--- src/rtl/hdr_sched_pkg.sv ---
// Shared types for the HDR-DDR command scheduler: engine control bundle, FSM states, error codes.
package hdr_sched_pkg;

  localparam int REGF_ADDR_W = 16;

  typedef struct packed {
    logic                   tx_en;
    logic [3:0]             tx_mode;
    logic                   rx_en;
    logic [2:0]             rx_mode;
    logic                   bitcnt_en;
    logic                   frmcnt_en;
    logic                   sclstall_en;
    logic [3:0]             sclstall_code;
    logic                   sdahand_pp_od;
    logic                   regf_wr_en;
    logic                   regf_rd_en;
    logic [REGF_ADDR_W-1:0] regf_addr;
    logic [7:0]             txrx_addr_ccc;
  } ctrl_bus_t;

  localparam int CTRL_W = $bits(ctrl_bus_t);

  // Everything off, SDA in open-drain mode.
  localparam ctrl_bus_t CTRL_IDLE = '0;

  typedef enum logic [2:0] {
    S_IDLE,
    S_DECODE,
    S_RUN,
    S_DONE,
    S_ABORT,
    S_EXIT
  } sched_state_e;

  localparam logic [1:0] ERR_NONE = 2'b00;
  localparam logic [1:0] ERR_RX   = 2'b01;
  localparam logic [1:0] ERR_TO   = 2'b10;

endpackage

--- src/rtl/hdr_engine_sched.sv ---
// Grants one HDR-DDR engine per command, muxes its control bundle onto the shared datapath,
// and supervises it with a watchdog and rx-error abort before requesting HDR exit.
module hdr_engine_sched
  import hdr_sched_pkg::*;
#(
  parameter int ADDR_W      = 16,
  parameter int TIMEOUT_CYC = 4096,
  parameter int TO_CNT_W    = 13
) (
  input  logic          i_sys_clk,
  input  logic          i_sys_rst,
  input  logic          i_cmd_valid,
  input  logic          i_regf_CP,
  input  logic          i_regf_TOC,
  output logic          o_cmd_ack,
  output logic [1:0]    o_eng_en,
  input  logic [1:0]    i_eng_done,
  input  ctrl_bus_t     i_eng0_ctrl,
  input  ctrl_bus_t     i_eng1_ctrl,
  output ctrl_bus_t     o_shared_ctrl,
  input  logic          i_rx_error,
  output logic          o_exit_en,
  input  logic          i_exit_done,
  output logic          o_busy,
  output logic          o_xfer_done,
  output logic [1:0]    o_err_code
);

  if ((ADDR_W != REGF_ADDR_W) || ((2 ** TO_CNT_W) <= TIMEOUT_CYC)) begin : g_param_check
    $error("hdr_engine_sched: ADDR_W must match the package bundle and 2**TO_CNT_W must exceed TIMEOUT_CYC");
  end

  sched_state_e        state, state_nx;
  logic                grant;
  logic                toc_q;
  logic [1:0]          err_q;
  logic [TO_CNT_W-1:0] wd;
  logic                wd_hit;
  logic                done_g;

  // A zero timeout disables the watchdog entirely.
  assign wd_hit = (TIMEOUT_CYC != 0) && (wd == TO_CNT_W'(TIMEOUT_CYC - 1));
  assign done_g = i_eng_done[grant];

  always_ff @(posedge i_sys_clk) begin
    if (i_sys_rst) begin
      state <= S_IDLE;
      grant <= 1'b0;
      toc_q <= 1'b0;
      err_q <= ERR_NONE;
      wd    <= '0;
    end else begin
      state <= state_nx;
      if (state == S_IDLE && i_cmd_valid) begin
        grant <= i_regf_CP;
        toc_q <= i_regf_TOC;
      end
      if (state == S_EXIT && i_exit_done) toc_q <= 1'b0;
      if (state == S_DECODE) wd <= '0;
      else if (state == S_RUN && TIMEOUT_CYC != 0) wd <= wd + 1'b1;
      // Error sources outrank a same-cycle done.
      if (state == S_RUN) begin
        if (i_rx_error)  err_q <= ERR_RX;
        else if (wd_hit) err_q <= ERR_TO;
        else if (done_g) err_q <= ERR_NONE;
      end
    end
  end

  always_comb begin
    state_nx      = state;
    o_cmd_ack     = 1'b0;
    o_eng_en      = 2'b00;
    o_shared_ctrl = CTRL_IDLE;
    o_exit_en     = 1'b0;
    o_xfer_done   = 1'b0;
    o_busy        = (state != S_IDLE);
    o_err_code    = err_q;
    case (state)
      S_IDLE:   if (i_cmd_valid) state_nx = S_DECODE;
      S_DECODE: begin
        o_cmd_ack = 1'b1;
        state_nx  = S_RUN;
      end
      S_RUN: begin
        o_eng_en      = grant ? 2'b10 : 2'b01;
        o_shared_ctrl = grant ? i_eng1_ctrl : i_eng0_ctrl;
        if (i_rx_error || wd_hit) state_nx = S_ABORT;
        else if (done_g)          state_nx = S_DONE;
      end
      S_DONE: begin
        o_xfer_done = 1'b1;
        state_nx    = toc_q ? S_EXIT : S_IDLE;
      end
      S_ABORT: begin
        o_xfer_done = 1'b1;
        state_nx    = S_EXIT;
      end
      S_EXIT: begin
        o_exit_en = 1'b1;
        if (i_exit_done) state_nx = S_IDLE;
      end
      default: state_nx = S_IDLE;
    endcase
  end

endmodule

--- config.mk ---
export PLATFORM = asap7
export DESIGN_NAME = hdr_engine_sched
export DESIGN_NICKNAME = d
export VERILOG_FILES = /design/src/rtl/hdr_sched_pkg.sv /design/src/rtl/hdr_engine_sched.sv
export SDC_FILE = /design/constraint.sdc
export NUM_CORES = 1
export LEC_CHECK = 0
export BUFFER_PORTS_ARGS = -buffer_cell BUFx2_ASAP7_75t_R
export CAP_MARGIN = 20
export CORE_MARGIN = 1
export CORE_UTILIZATION = 45
export CORNER = BC
export DETAILED_ROUTE_END_ITERATION = 12
export PLACE_DENSITY = 0.83
export REMOVE_ABC_BUFFERS = 1
export SYNTH_ARGS = -nofsm -noshare
export SYNTH_HDL_FRONTEND = slang
export SYNTH_SLANG_ARGS = --single-unit
--- constraint.sdc ---
# times in ps, capacitances in fF
create_clock -name i_sys_clk -period 260 [get_ports i_sys_clk]
set_input_delay 13 -clock i_sys_clk [delete_from_list [all_inputs] [get_ports i_sys_clk]]
set_output_delay 13 -clock i_sys_clk [all_outputs]
set_load 1 [all_outputs]
* Yosys cells after proc, flatten, opt, wreduce, memory -nomap -nowiden
Cells that the tools add are included.
** Cells by class
- Add/sub/neg operators :: 1
- Order comparisons :: 1
- Equality and inequality tests :: 9
- Mux-type cells :: 18
- Reductions and logical operators :: 11
** Operator list (count)
- $mux 43 :: 2
- $pmux 3 s6 :: 1
- $mux 3 :: 5
- $add 13x1->13 const B :: 1
- $eq 13x12->1 const B :: 1
- $mux 2 :: 5
- $eq 3x2->1 const B :: 2
- $eq 3x3->1 const B :: 2
- $reduce_bool 3->1 :: 2
- $reduce_or 2->1 :: 3
- $mux 1 :: 5
- $ne 2x2->1 const B :: 2
- $eq 3x1->1 const B :: 1
- $logic_not 3->1 :: 1
- $ne 3x2->1 const B :: 1
- $reduce_and 3->1 :: 1
- $logic_and 1x1->1 :: 2
- $lt 1x2->1 const B :: 1
- $reduce_and 2->1 :: 1
- $logic_or 1x1->1 :: 1
** Storage, ports and cells
- Bits in registers :: 20
- Input bits :: 95
- Output and inout bits :: 51
- Word-level logic and storage cells :: 45

* Depth between registers and ports, before layout
Gate-level depths: netlist of run 1.
- Depth after elaboration :: 5
- Mapped depth :: 6
- Gate-level depth less buffers :: 4

* Worst setup path after synthesis of run 1
Ideal clock, no wire load.
- Kind :: reg2reg
- From :: register wd[0]
- To :: register wd[10]
- Library setup time :: 10.1 ps
- Arrival :: 187.2 ps
- Data required time :: 249.9 ps
- Setup slack :: 62.8 ps
- Cell stages (with the launch flop) :: 6
- Path buffers :: 1
- Period minus slack after synthesis :: 197.2 ps
- Cells stage by stage :: DFFHQNx1 OR4x1 OR4x1 BUFx6f OR5x1 OA211x2
** Between the ends
- Cells in the longest elaborated chain, start to end :: 1
** Ends and longest elaborated chain
- start, declared :: line hdr_engine_sched.sv:37 : logic [TO_CNT_W-1:0] wd;
- start signal, assigned :: line hdr_engine_sched.sv:60 : else if (state == S_RUN && TIMEOUT_CYC != 0) wd <= wd + 1'b1;
- $add 13x1->13 :: line hdr_engine_sched.sv:60
No other way between the ends.
A chain may end at the register's enable or synchronous reset.

* Worst setup path after layout of run 1
- From :: register state[1]
- To :: output o_eng_en[1]
** Between the ends
- Cells in the longest elaborated chain, start to end :: 2
** Ends and longest elaborated chain
- start, declared :: line hdr_engine_sched.sv:33 : sched_state_e state, state_nx;
- start signal, assigned :: line hdr_engine_sched.sv:53 : state <= state_nx;
- $eq 3x2->1 :: line hdr_engine_sched.sv:79 : case (state)
- $mux 2 :: line hdr_engine_sched.sv:79
- end, declared :: line hdr_engine_sched.sv:16 : output logic [1:0] o_eng_en,
No other way between the ends.

==> results of run 1 <==
[cells in the mapped netlist]
| cell | instances | area, µm² |
|---|---|---|
| AO31x2 | 3 | 0.700 |
| AO32x1 | 1 | 0.117 |
| INVx1 | 16 | 0.700 |
| OA211x2 | 5 | 0.583 |
| OR5x1 | 2 | 0.233 |
| NOR2x1 | 2 | 0.175 |
| OAI21x1 | 6 | 0.700 |
| OR4x1 | 5 | 0.510 |
| OR4x2 | 2 | 0.233 |
| AO21x1 | 50 | 4.37 |
| OA222x2 | 1 | 0.175 |
| NOR3x1 | 1 | 0.160 |
| AOI211x1 | 4 | 0.700 |
| INVx2 | 2 | 0.117 |
| XOR2x2 | 1 | 0.160 |
| XNOR2x2 | 1 | 0.160 |
| AND2x2 | 92 | 8.05 |
| BUFx2 | 20 | 1.46 |
| AND4x1 | 4 | 0.408 |
| AND3x1 | 12 | 1.05 |
| AND5x1 | 2 | 0.233 |
| BUFx6f | 1 | 0.146 |
| OR3x1 | 9 | 0.787 |
| DFFHQNx1 | 20 | 5.83 |
| OA31x2 | 1 | 0.219 |
| OA21x2 | 3 | 0.306 |
| OR2x2 | 2 | 0.175 |
| AOI21x1 | 2 | 0.233 |
| NAND2x1 | 4 | 0.350 |
[layer usage]
metal | vias up | wire length, µm | global-route usage, %
M7 | - | 0 | 0
M6 | 0 | 0 | 0
M5 | 0 | 57 | 3.23
M4 | 66 | 186 | 11.0
M3 | 235 | 341 | 17.7
M2 | 1379 | 228 | 16.5
M1 | 1203 | - | -
[cell type report]
cell class | instances | area (µm²)
clock buffers | 3 | 0.219
flip-flops and latches | 20 | 5.83
well taps | 58 | 1.69
inverters | 18 | 0.816
repair buffers | 153 | 11.3
fillers | 342 | 22.0
multi-input cells | 215 | 20.8
[power by group]
| part | leakage [µW] | total (µW) | internal (µW) | switching (µW) |
|---|---|---|---|---|
| Combinational | 0.0241 | 299 | 171 | 128 |
| Sequential | 0.00328 | 147 | 128 | 19.3 |
| Clock | 0.000130 | 50.2 | 15.8 | 34.3 |
[worst paths after layout]
check / start / to / slack, ps
hold reg to reg: wd[11]$_SDFFE_PP0P_ / wd[11]$_SDFFE_PP0P_ / 41
setup / recovery: state[1]$_SDFFE_PP0P_ / o_eng_en[1] / 24
hold / removal: i_regf_TOC / toc_q$_SDFFE_PP0P_ / 2
setup reg to reg: state[1]$_SDFFE_PP0P_ / wd[9]$_SDFFE_PP0P_ / 64
[kinds of logic after synthesis]
group / after synthesis
compound gates: 76
buf+inv: 39
xor+xnor: 2
simple gates: 137
flops: 20
[critical path, delay by kind of cell, from the launching register on]
| kind | cells | cell delay, ps |
|---|---|---|
| buffers and inverters | 3 | 68 |
| DFF | 1 | 64 |
| and+or+nand+nor | 2 | 46 |
[metrics by stage]
step | setup TNS, ps | area, µm² | std cells | utilization, % | power (µW)
finish | 0 | 40.6 | 467 | 64.9 | 496
CTS | 0 | 40.6 | 467 | 64.9 | 497
global route | 0 | 40.6 | 467 | 64.9 | 514
floorplan | -1557 | 27.4 | 253 | - | 367
detailed placement | 0 | 40.1 | 460 | 64.1 | 449
global placement | 0 | 40.1 | 460 | 64.1 | 447
[registers in the layout, indices dropped and copies added (netlist names)]
signal and flops:
wd 13, state 3, o_err_code 2, grant 1, toc_q 1
[layout by cell type, fill, tap and decap left out]
master	n
BUFx2	152
AND2x2	92
AO21x1	50
DFFHQNx1	20
INVx1	16
AND3x1	12
OR3x1	9
OAI21x1	6
OR4x1	5
OA211x2	5
NAND2x1	4
AND4x1	4
AOI211x1	4
OA21x2	3
AO31x2	3
BUFx3	3
INVx2	2
OR4x2	2
AOI21x1	2
NOR2x1	2
OR5x1	2
AND5x1	2
OR2x2	2
AO32x1	1
NOR3x1	1
OA31x2	1
OA222x2	1
XNOR2x2	1
XOR2x2	1
BUFx6f	1
==> reports/metrics.cfg, run 1 <==
[logic_synthesis]
synthesized_area_fraction_occupied_by_xor_and_xnor_cells_pct = 1.10
synth_fa_ha_area_share_pct = 0
syn-instance-count = 274
synthesis.area_per_instance_um2 = 0.106
synth_comb_area_leader = simple AND/OR/NAND/NOR gates
netlist-cell-type-count = 29
simple_gate_portion_of_the_synthesized_area_pct = 42.6
sequential_share_of_the_synthesized_area_pct = 20.1
netlist_area_um2 = 29.0
yosysWarnings = 1
synth_compound_area_share_pct = 27.9
number_of_synthesized_register_bits = 20

[floorplanning]
core_area_um2 = 62.6
dieHeight_um = 10.0
die-width_um = 10.0
initial_core_util_pct = 46.4
cell_rows = 29
ioPinCount = 146
die-area_um2 = 101

[route]
drtIter0Drc = 89
detail_route.wirelength_um = 813
antenna_violating_nets_post_route = 0
detailed_routing_iterations_pass_1 = 3
detailroute.via_count = 2883
post_drt_wl_per_cell_um = 1.74
detail_route.drc_violations = 0
routed_via_density = 6.17

[placement]
gp_congestion = 0.589
place.detailed.hpwl_um = 676
io_buffers = 145
pre_cts_slack_ps = 64.8

[finish]
num_antenna_cells = 0
finish.net_count = 506
layout-drive-gt1-share_pct = 65.8
syn2layout_area_growth_pct = 39.9

[sta]
maxSlewHeadroom_pct = 67.7
timing_hold_violations_final = 0
max_slew.worst_pin.slew_ps = 103
timing_max_transition_violations_final = 0
post-route-period-util_pct = 90.8
clock.fmax_mhz = 4240
final.min_clock_period_ps = 236
setup_viol_count_final = 0
finalWorstSetupSlack_ps = 23.9
fin_worst_skew_ps = 2.75
rsz0062_at_grt = no
worst_hold_slack_ps = 2.14

[critical_path]
crit_slowest_cell = DFFHQNx1
worst-setup-path-type = register to primary output
crit_arrival_ps = 223
worst_ep_required_time_ps = 247
worstSetupStartpointType = register
reg2regPathDepth = 4
critPathMaxStageDelay_ps = 64
crit_path_cell_trace = INVx1 -> AND3x1 -> BUFx6f -> AND2x2 -> BUFx2
maximum_net_fanout_on_the_critical_path = 48
end_kind = primary output

[cts]
inserted_clock_buffers = 3
ctsHtreeMaxLevel = 1
cts_hold_buffers = 4
postCtsSetupBuffers = 0
tritoncts = done
ctsLongestPathBuffers = 2
worst_path_clk_slew_ps = 24
clk_root_buffer_cell = BUFx2
count_of_clock_tree_sinks = 20
post_cts.resized_instances = 0
clk_latency_ps = 34

[run]
maxCapViolCount = 0

[global_routing]
globalRoute.totalOverflow = 0
grt_first_pass_wirelength_um = 1280
grt.total_usage_pct = 9.77
grt_pass1_vias = 2831
largest_net_degree_at_the_start_of_global_routing = 49

[min_path]
hold_class = primary input to register
worst_hold_path.num_cells = 3

[power_and_ir_drop]
pd_cells_nw_per_um2 = 12200
worst_ir_drop_vdd_v = 0.00332
power_leakage_uw = 0.0275

[status]
status = complete, no violations

No activity file was read; power rests on OpenSTA's default activity.
==> run 2, diff against run 1 <==
--- a/config.mk
+++ b/config.mk
@@ -8,10 +8,11 @@
 export BUFFER_PORTS_ARGS = -buffer_cell BUFx2_ASAP7_75t_R
 export CAP_MARGIN = 20
 export CORE_MARGIN = 1
-export CORE_UTILIZATION = 45
+export CORE_UTILIZATION = 41
 export CORNER = BC
 export DETAILED_ROUTE_END_ITERATION = 12
-export PLACE_DENSITY = 0.83
+export MAX_ROUTING_LAYER = M5
+export PLACE_DENSITY = 0.8
 export REMOVE_ABC_BUFFERS = 1
 export SYNTH_ARGS = -nofsm -noshare
 export SYNTH_HDL_FRONTEND = slang
==> constraint.sdc (replaced) <==
# times in ps, capacitances in fF
create_clock -name i_sys_clk -period 210 [get_ports i_sys_clk]
set_input_delay 10.5 -clock i_sys_clk [delete_from_list [all_inputs] [get_ports i_sys_clk]]
set_output_delay 10.5 -clock i_sys_clk [all_outputs]
set_load 1 [all_outputs]
==> reports/metrics.cfg, run 2 (synthesis results as in run 1) <==
[finish]
syn2layout_area_growth_pct = 43.6
mostFrequentLayoutCells = BUFx2 (154), AND2x2 (92), AO21x1 (50)
finish.net_count = 516  ; +2.0%
num_antenna_cells = 0  ; unchanged
layout-drive-gt1-share_pct = 66.7  ; +0.90 points
finalInstanceArea_um2 = 41.7  ; +2.7%
final_cell_count_no_fill = 480  ; +2.8%
largest_register = wd
largest_register_ff_count = 13  ; unchanged
layout.cells.most_common = BUFx2

[placement]
place.detailed.hpwl_um = 687  ; +1.5%
cell_area_reported_after_detailed_placement_um2 = 40.8  ; +1.8%
gp_congestion = 0.657  ; +12%
dpl.cell_count = 469  ; +2.0%
io_buffers = 145  ; unchanged

[route]
antenna_violating_nets_post_route = 0  ; unchanged
route.m4.wl_um = 162  ; -13%
drtIter0Drc = 62  ; -30%
detail_route.wirelength_um = 826  ; +1.6%
detail_route.drc_violations = 0  ; unchanged
dr_wl_m3_um = 345  ; +1.2%
detailed_routing_iterations_pass_1 = 3  ; unchanged
route.layer.m2.wl_um = 272  ; +19%
post_drt_wl_per_cell_um = 1.72  ; -1.2%
routed_via_density = 6.10  ; -1.2%
detailroute.via_count = 2928  ; +1.6%

[critical_path]
end_kind = primary output
worst_r2r_startpoint = wd[5]$_SDFFE_PP0P_
crit_arrival_ps = 192  ; -31 ps
crit_slowest_cell = DFFHQNx1
worstSetupStartpointType = register
worst_ep_required_time_ps = 200  ; -47 ps
timing.critical_path.from = state[2]$_SDFFE_PP0P_
worst-setup-path-type = register to primary output
critPathMaxStageDelay_ps = 42  ; -21 ps
crit_path_cell_trace = BUFx3 -> AND3x1 -> BUFx6f -> AND2x2 -> BUFx2
maximum_net_fanout_on_the_critical_path = 40  ; -17%

[cts]
inserted_clock_buffers = 3  ; unchanged
clk_root_buffer_cell = BUFx2
ctsLongestPathBuffers = 2  ; unchanged
tritoncts = done
worst_path_clk_slew_ps = 25  ; about the same
count_of_clock_tree_sinks = 20  ; unchanged
ctsHtreeMaxLevel = 1  ; unchanged
clk_latency_ps = 35  ; about the same

[global_routing]
grt_pass1_vias = 2882  ; +1.8%
largest_net_degree_at_the_start_of_global_routing = 46  ; -6.1%
globalRoute.totalOverflow = 0  ; unchanged
grt_first_pass_wirelength_um = 1300  ; +1.2%
grt.total_usage_pct = 12.0  ; +2.2 points

[sta]
fin_worst_skew_ps = 2.70  ; -0.0557 ps
setup_viol_count_final = 0  ; unchanged
maxSlewHeadroom_pct = 80.6  ; +13 points
timing_hold_violations_final = 0  ; unchanged
post-route-period-util_pct = 96.6
clock.fmax_mhz = 4930
worst_hold_slack_ps = 3.91  ; +1.77 ps
max_slew.worst_pin.slew_ps = 62.1  ; -41.2 ps
timing_max_transition_violations_final = 0  ; unchanged
final.min_clock_period_ps = 203
rsz0062_at_grt = no

[floorplanning]
dieHeight_um = 10.4  ; +3.8%
cell_rows = 30  ; +3.4%
ioPinCount = 146  ; unchanged
die-area_um2 = 108  ; +7.8%
initial_core_util_pct = 42.8  ; -3.6 points
die-width_um = 10.4  ; +3.8%
core_area_um2 = 67.8  ; +8.3%

[min_path]
hold_class = primary input to register
worstHoldStart = i_rx_error

[run]
maxCapViolCount = 0  ; unchanged

[power_and_ir_drop]
worst_ir_drop_vdd_v = 0.00411  ; +24%
pd_cells_nw_per_um2 = 15500  ; +27%
power_leakage_uw = 0.0287  ; +4.5%

[status]
status = complete, no violations

[run 2: cell types whose count changed in the layout (fill, tap and decap cells not counted), sizes merged]
cell  change
BUF      +11
[run 2: report_power, final]
part           switching (µW)  internal (µW)  leakage (µW)
sequential               8.05            159       0.00328
combinational             178            225        0.0252
clock                    45.3           30.9      0.000217
total                     232            415        0.0287
[run 2: area by class of cell]
class                      count  area (µm²)
fill                         365        26.1
multi-input combinational    215        20.8
timing repair buffer         163        12.2
sequential                    20        5.83
tap                           60        1.75
inverter                      18       0.816
clock buffer                   4       0.335
[run 2: routing by layer]
| metal | part of all wire (%) | global-route usage, % | vias up |
|---|---|---|---|
| M7 | 0 | - | - |
| M6 | 0 | - | 0 |
| M5 | 5.6 | 2.96 | 0 |
| M4 | 20 | 8.80 | 60 |
| M3 | 42 | 16.3 | 256 |
| M2 | 33 | 17.6 | 1388 |
| M1 | - | - | 1224 |
[run 2: worst max-delay path, delay by kind of cell (launching register included)]
kind / cells / cell delay, ps
buffers and inverters: 3 / 56
DFF: 1 / 42
and+or+nand+nor: 2 / 47
[run 2: per-stage QoR]
stage               total power (µW)  setup TNS [ps]  setup WS (ps)  util [%]
finish                           647               0           7.11      61.5
floorplan                        455           -3939          -95.5         -
global route                     670               0          0.764      61.5
detailed placement               571               0           29.5      60.2
CTS                              646               0           4.90      61.4
global placement                 569               0           30.8      60.2
[run 2: timing repair]
action	CTS	global route
hold buffers	6	0
resized for setup	0	1
endpoints found under the setup margin	0	45
setup buffers	0	1
hold endpoints to repair	5	0
[run 2: final timing paths]
kind	end	slack (ps)	cells after the start
setup / recovery	o_eng_en[0]	7	5
hold / removal	o_err_code[0]$_SDFFE_PP0P_	4	3
setup reg to reg	o_err_code[1]$_SDFFE_PP0P_	23	5
hold reg to reg	wd[11]$_SDFFE_PP0P_	42	1
==> run 3, diff against run 2 <==
--- a/config.mk
+++ b/config.mk
@@ -11,6 +11,7 @@
 export CORE_UTILIZATION = 41
 export CORNER = BC
 export DETAILED_ROUTE_END_ITERATION = 12
+export GPL_TIMING_DRIVEN = 0
 export MAX_ROUTING_LAYER = M5
 export PLACE_DENSITY = 0.8
 export REMOVE_ABC_BUFFERS = 1
==> reports/metrics.cfg, run 3 (synthesis results as in run 1) <==
[cts]
ctsLongestPathBuffers = 2  ; unchanged
count_of_clock_tree_sinks = 20  ; unchanged
tritoncts = done
clk_root_buffer_cell = BUFx2
ctsHtreeMaxLevel = 1  ; unchanged
worst_path_clk_slew_ps = 27  ; +2 ps
clk_latency_ps = 35  ; about the same
inserted_clock_buffers = 3  ; unchanged

[placement]
io_buffers = 145  ; unchanged
pre_cts_slack_ps = -150  ; -179 ps
place.detailed.hpwl_um = 670  ; -2.5%
gp_congestion = 0.654  ; -0.50%

[critical_path]
critPathMaxStageDelay_ps = 66  ; +24 ps
maximum_net_fanout_on_the_critical_path = 13  ; -68%
reg2reg_slack_ps = 8  ; -15 ps
worst-setup-path-type = register to register
worstSetupStartpointType = register
end_kind = register
critical_path_buf_inv_count = 1  ; -2
crit_family = simple AND/OR/NAND/NOR gates
worst_ep_required_time_ps = 245  ; +46 ps
crit_slowest_cell = DFFHQNx2
crit_arrival_ps = 237  ; +45 ps
crit_path_cell_trace = INVx2 -> OR4x2 -> OR5x1 -> OA211x2

[finish]
layout-drive-gt1-share_pct = 68.4  ; +1.7 points
final_core_util_pct = 61.2  ; -0.30 points
mostFrequentLayoutCells = BUFx2 (154), AND2x2 (92), AO21x1 (50)
syn2layout_area_growth_pct = 42.9
layout.cells.most_common = BUFx2
finish.net_count = 510  ; -1.2%
largest_register = wd
largest_register_ff_count = 13  ; unchanged
num_antenna_cells = 0  ; unchanged

[route]
antenna_violating_nets_post_route = 0  ; unchanged
detail_route.wirelength_um = 865  ; +4.7%
detailed_routing_iterations_pass_1 = 4  ; +1
route.m4.wl_um = 159  ; -1.9%
dr_wl_m3_um = 355  ; +2.9%
detailroute.via_count = 2942  ; +0.48%
routed_via_density = 6.21  ; +1.8%
detail_route.drc_violations = 0  ; unchanged
route.layer.m2.wl_um = 304  ; +12%
post_drt_wl_per_cell_um = 1.82  ; +6.0%
drtIter0Drc = 77  ; +24%

[floorplanning]
initial_core_util_pct = 42.8  ; unchanged
die-area_um2 = 108  ; unchanged
dieHeight_um = 10.4  ; unchanged
die-width_um = 10.4  ; unchanged
cell_rows = 30  ; unchanged
ioPinCount = 146  ; unchanged
core_area_um2 = 67.8  ; unchanged

[sta]
worst_hold_slack_ps = 4.02  ; +0.112 ps
rsz0062_at_grt = no
max_slew.worst_pin.slew_ps = 78.0  ; +15.9 ps
timing_max_transition_violations_final = 0  ; unchanged
maxSlewHeadroom_pct = 75.6  ; -5.0 points
timing_hold_violations_final = 0  ; unchanged
finalWorstSetupSlack_ps = 7.84  ; +0.724 ps
setup_viol_count_final = 0  ; unchanged
fin_worst_skew_ps = 2.94  ; +0.248 ps
clock.fmax_mhz = 4950  ; +0.36%
tns_ps = 0  ; unchanged
final.min_clock_period_ps = 202  ; -0.724 ps
post-route-period-util_pct = 96.3  ; -0.34 points

[status]
status = complete, no violations

[global_routing]
largest_net_degree_at_the_start_of_global_routing = 49  ; +6.5%
grt_pass1_vias = 2947  ; +2.3%
grt_first_pass_wirelength_um = 1340  ; +3.2%
grt.total_usage_pct = 12.4  ; +0.39 points
globalRoute.totalOverflow = 0  ; unchanged

[power_and_ir_drop]
worst_ir_drop_vdd_v = 0.00382  ; -7.0%
power_leakage_uw = 0.0285  ; -0.80%
pd_cells_nw_per_um2 = 15500  ; +0.28%
total_power_uw = 645  ; -0.21%

[run]
maxCapViolCount = 0  ; unchanged

[min_path]
hold_class = primary input to register

[run 3: cell count changes in the layout (fill, tap and decap cells not counted), moves of 2 or more]
cell,before,now
BUFx3,9,3
DFFHQNx1,20,15
DFFHQNx2,0,4
AND3x4,0,2
INVx1,16,14
[run 3: stage by stage]
step / instance area (µm²) / cells
after floorplan: 27.4 / 253
after global placement: 39.8 / 458
after detailed placement: 39.8 / 458
after CTS: 41.2 / 471
after global routing: 41.5 / 474
final: 41.5 / 474
[run 3: cell type report]
type | count | area, µm²
Timing Repair Buffer | 156 | 11.5
Inverter | 18 | 0.889
Multi-Input combinational cell | 216 | 21.1
Sequential cell | 20 | 5.92
Clock buffer | 3 | 0.219
Clock inverter | 1 | 0.0729
Fill cell | 373 | 26.3
Tap cell | 60 | 1.75
[run 3: worst min-delay path: cells and delay by family]
family	cells	cell delay, ps
compound gates	1	17
buf+inv	2	25
[run 3: timing repair]
action                                  4_1_cts  5_1_grt
hold buffers                                  6        0
endpoints found under the setup margin       53       46
setup buffers                                 2        3
pin swaps                                     0        0
cloned                                        1        0
hold endpoints to repair                      5        0
resized for setup                            13        2
[run 3: power breakdown]
part / internal [µW] / switching, µW / leakage (µW)
Clock: 22.3 / 48.8 / 0.000179
Sequential: 162 / 27.7 / 0.00354
Combinational: 219 / 165 / 0.0248
Total: 403 / 242 / 0.0285
[run 3: final timing paths]
kind,from,to,depth (start not counted)
max,state[2]$_SDFFE_PP0P_,wd[10]$_SDFFE_PP0P_,4
min,i_rx_error,o_err_code[0]$_SDFFE_PP0P_,3
min reg2reg,wd[11]$_SDFFE_PP0P_,wd[11]$_SDFFE_PP0P_,1
max reg2reg,state[2]$_SDFFE_PP0P_,wd[10]$_SDFFE_PP0P_,4
[run 3: routing by layer]
| layer | vias to the layer above | track usage, % | share of wire (%) |
|---|---|---|---|
| M1 | 1214 | - | - |
| M2 | 1427 | 18.4 | 35 |
| M3 | 238 | 17.2 | 41 |
| M4 | 63 | 8.28 | 18 |
| M5 | 0 | 3.00 | 5.2 |
| M6 | 0 | - | 0 |
| M7 | - | - | 0 |
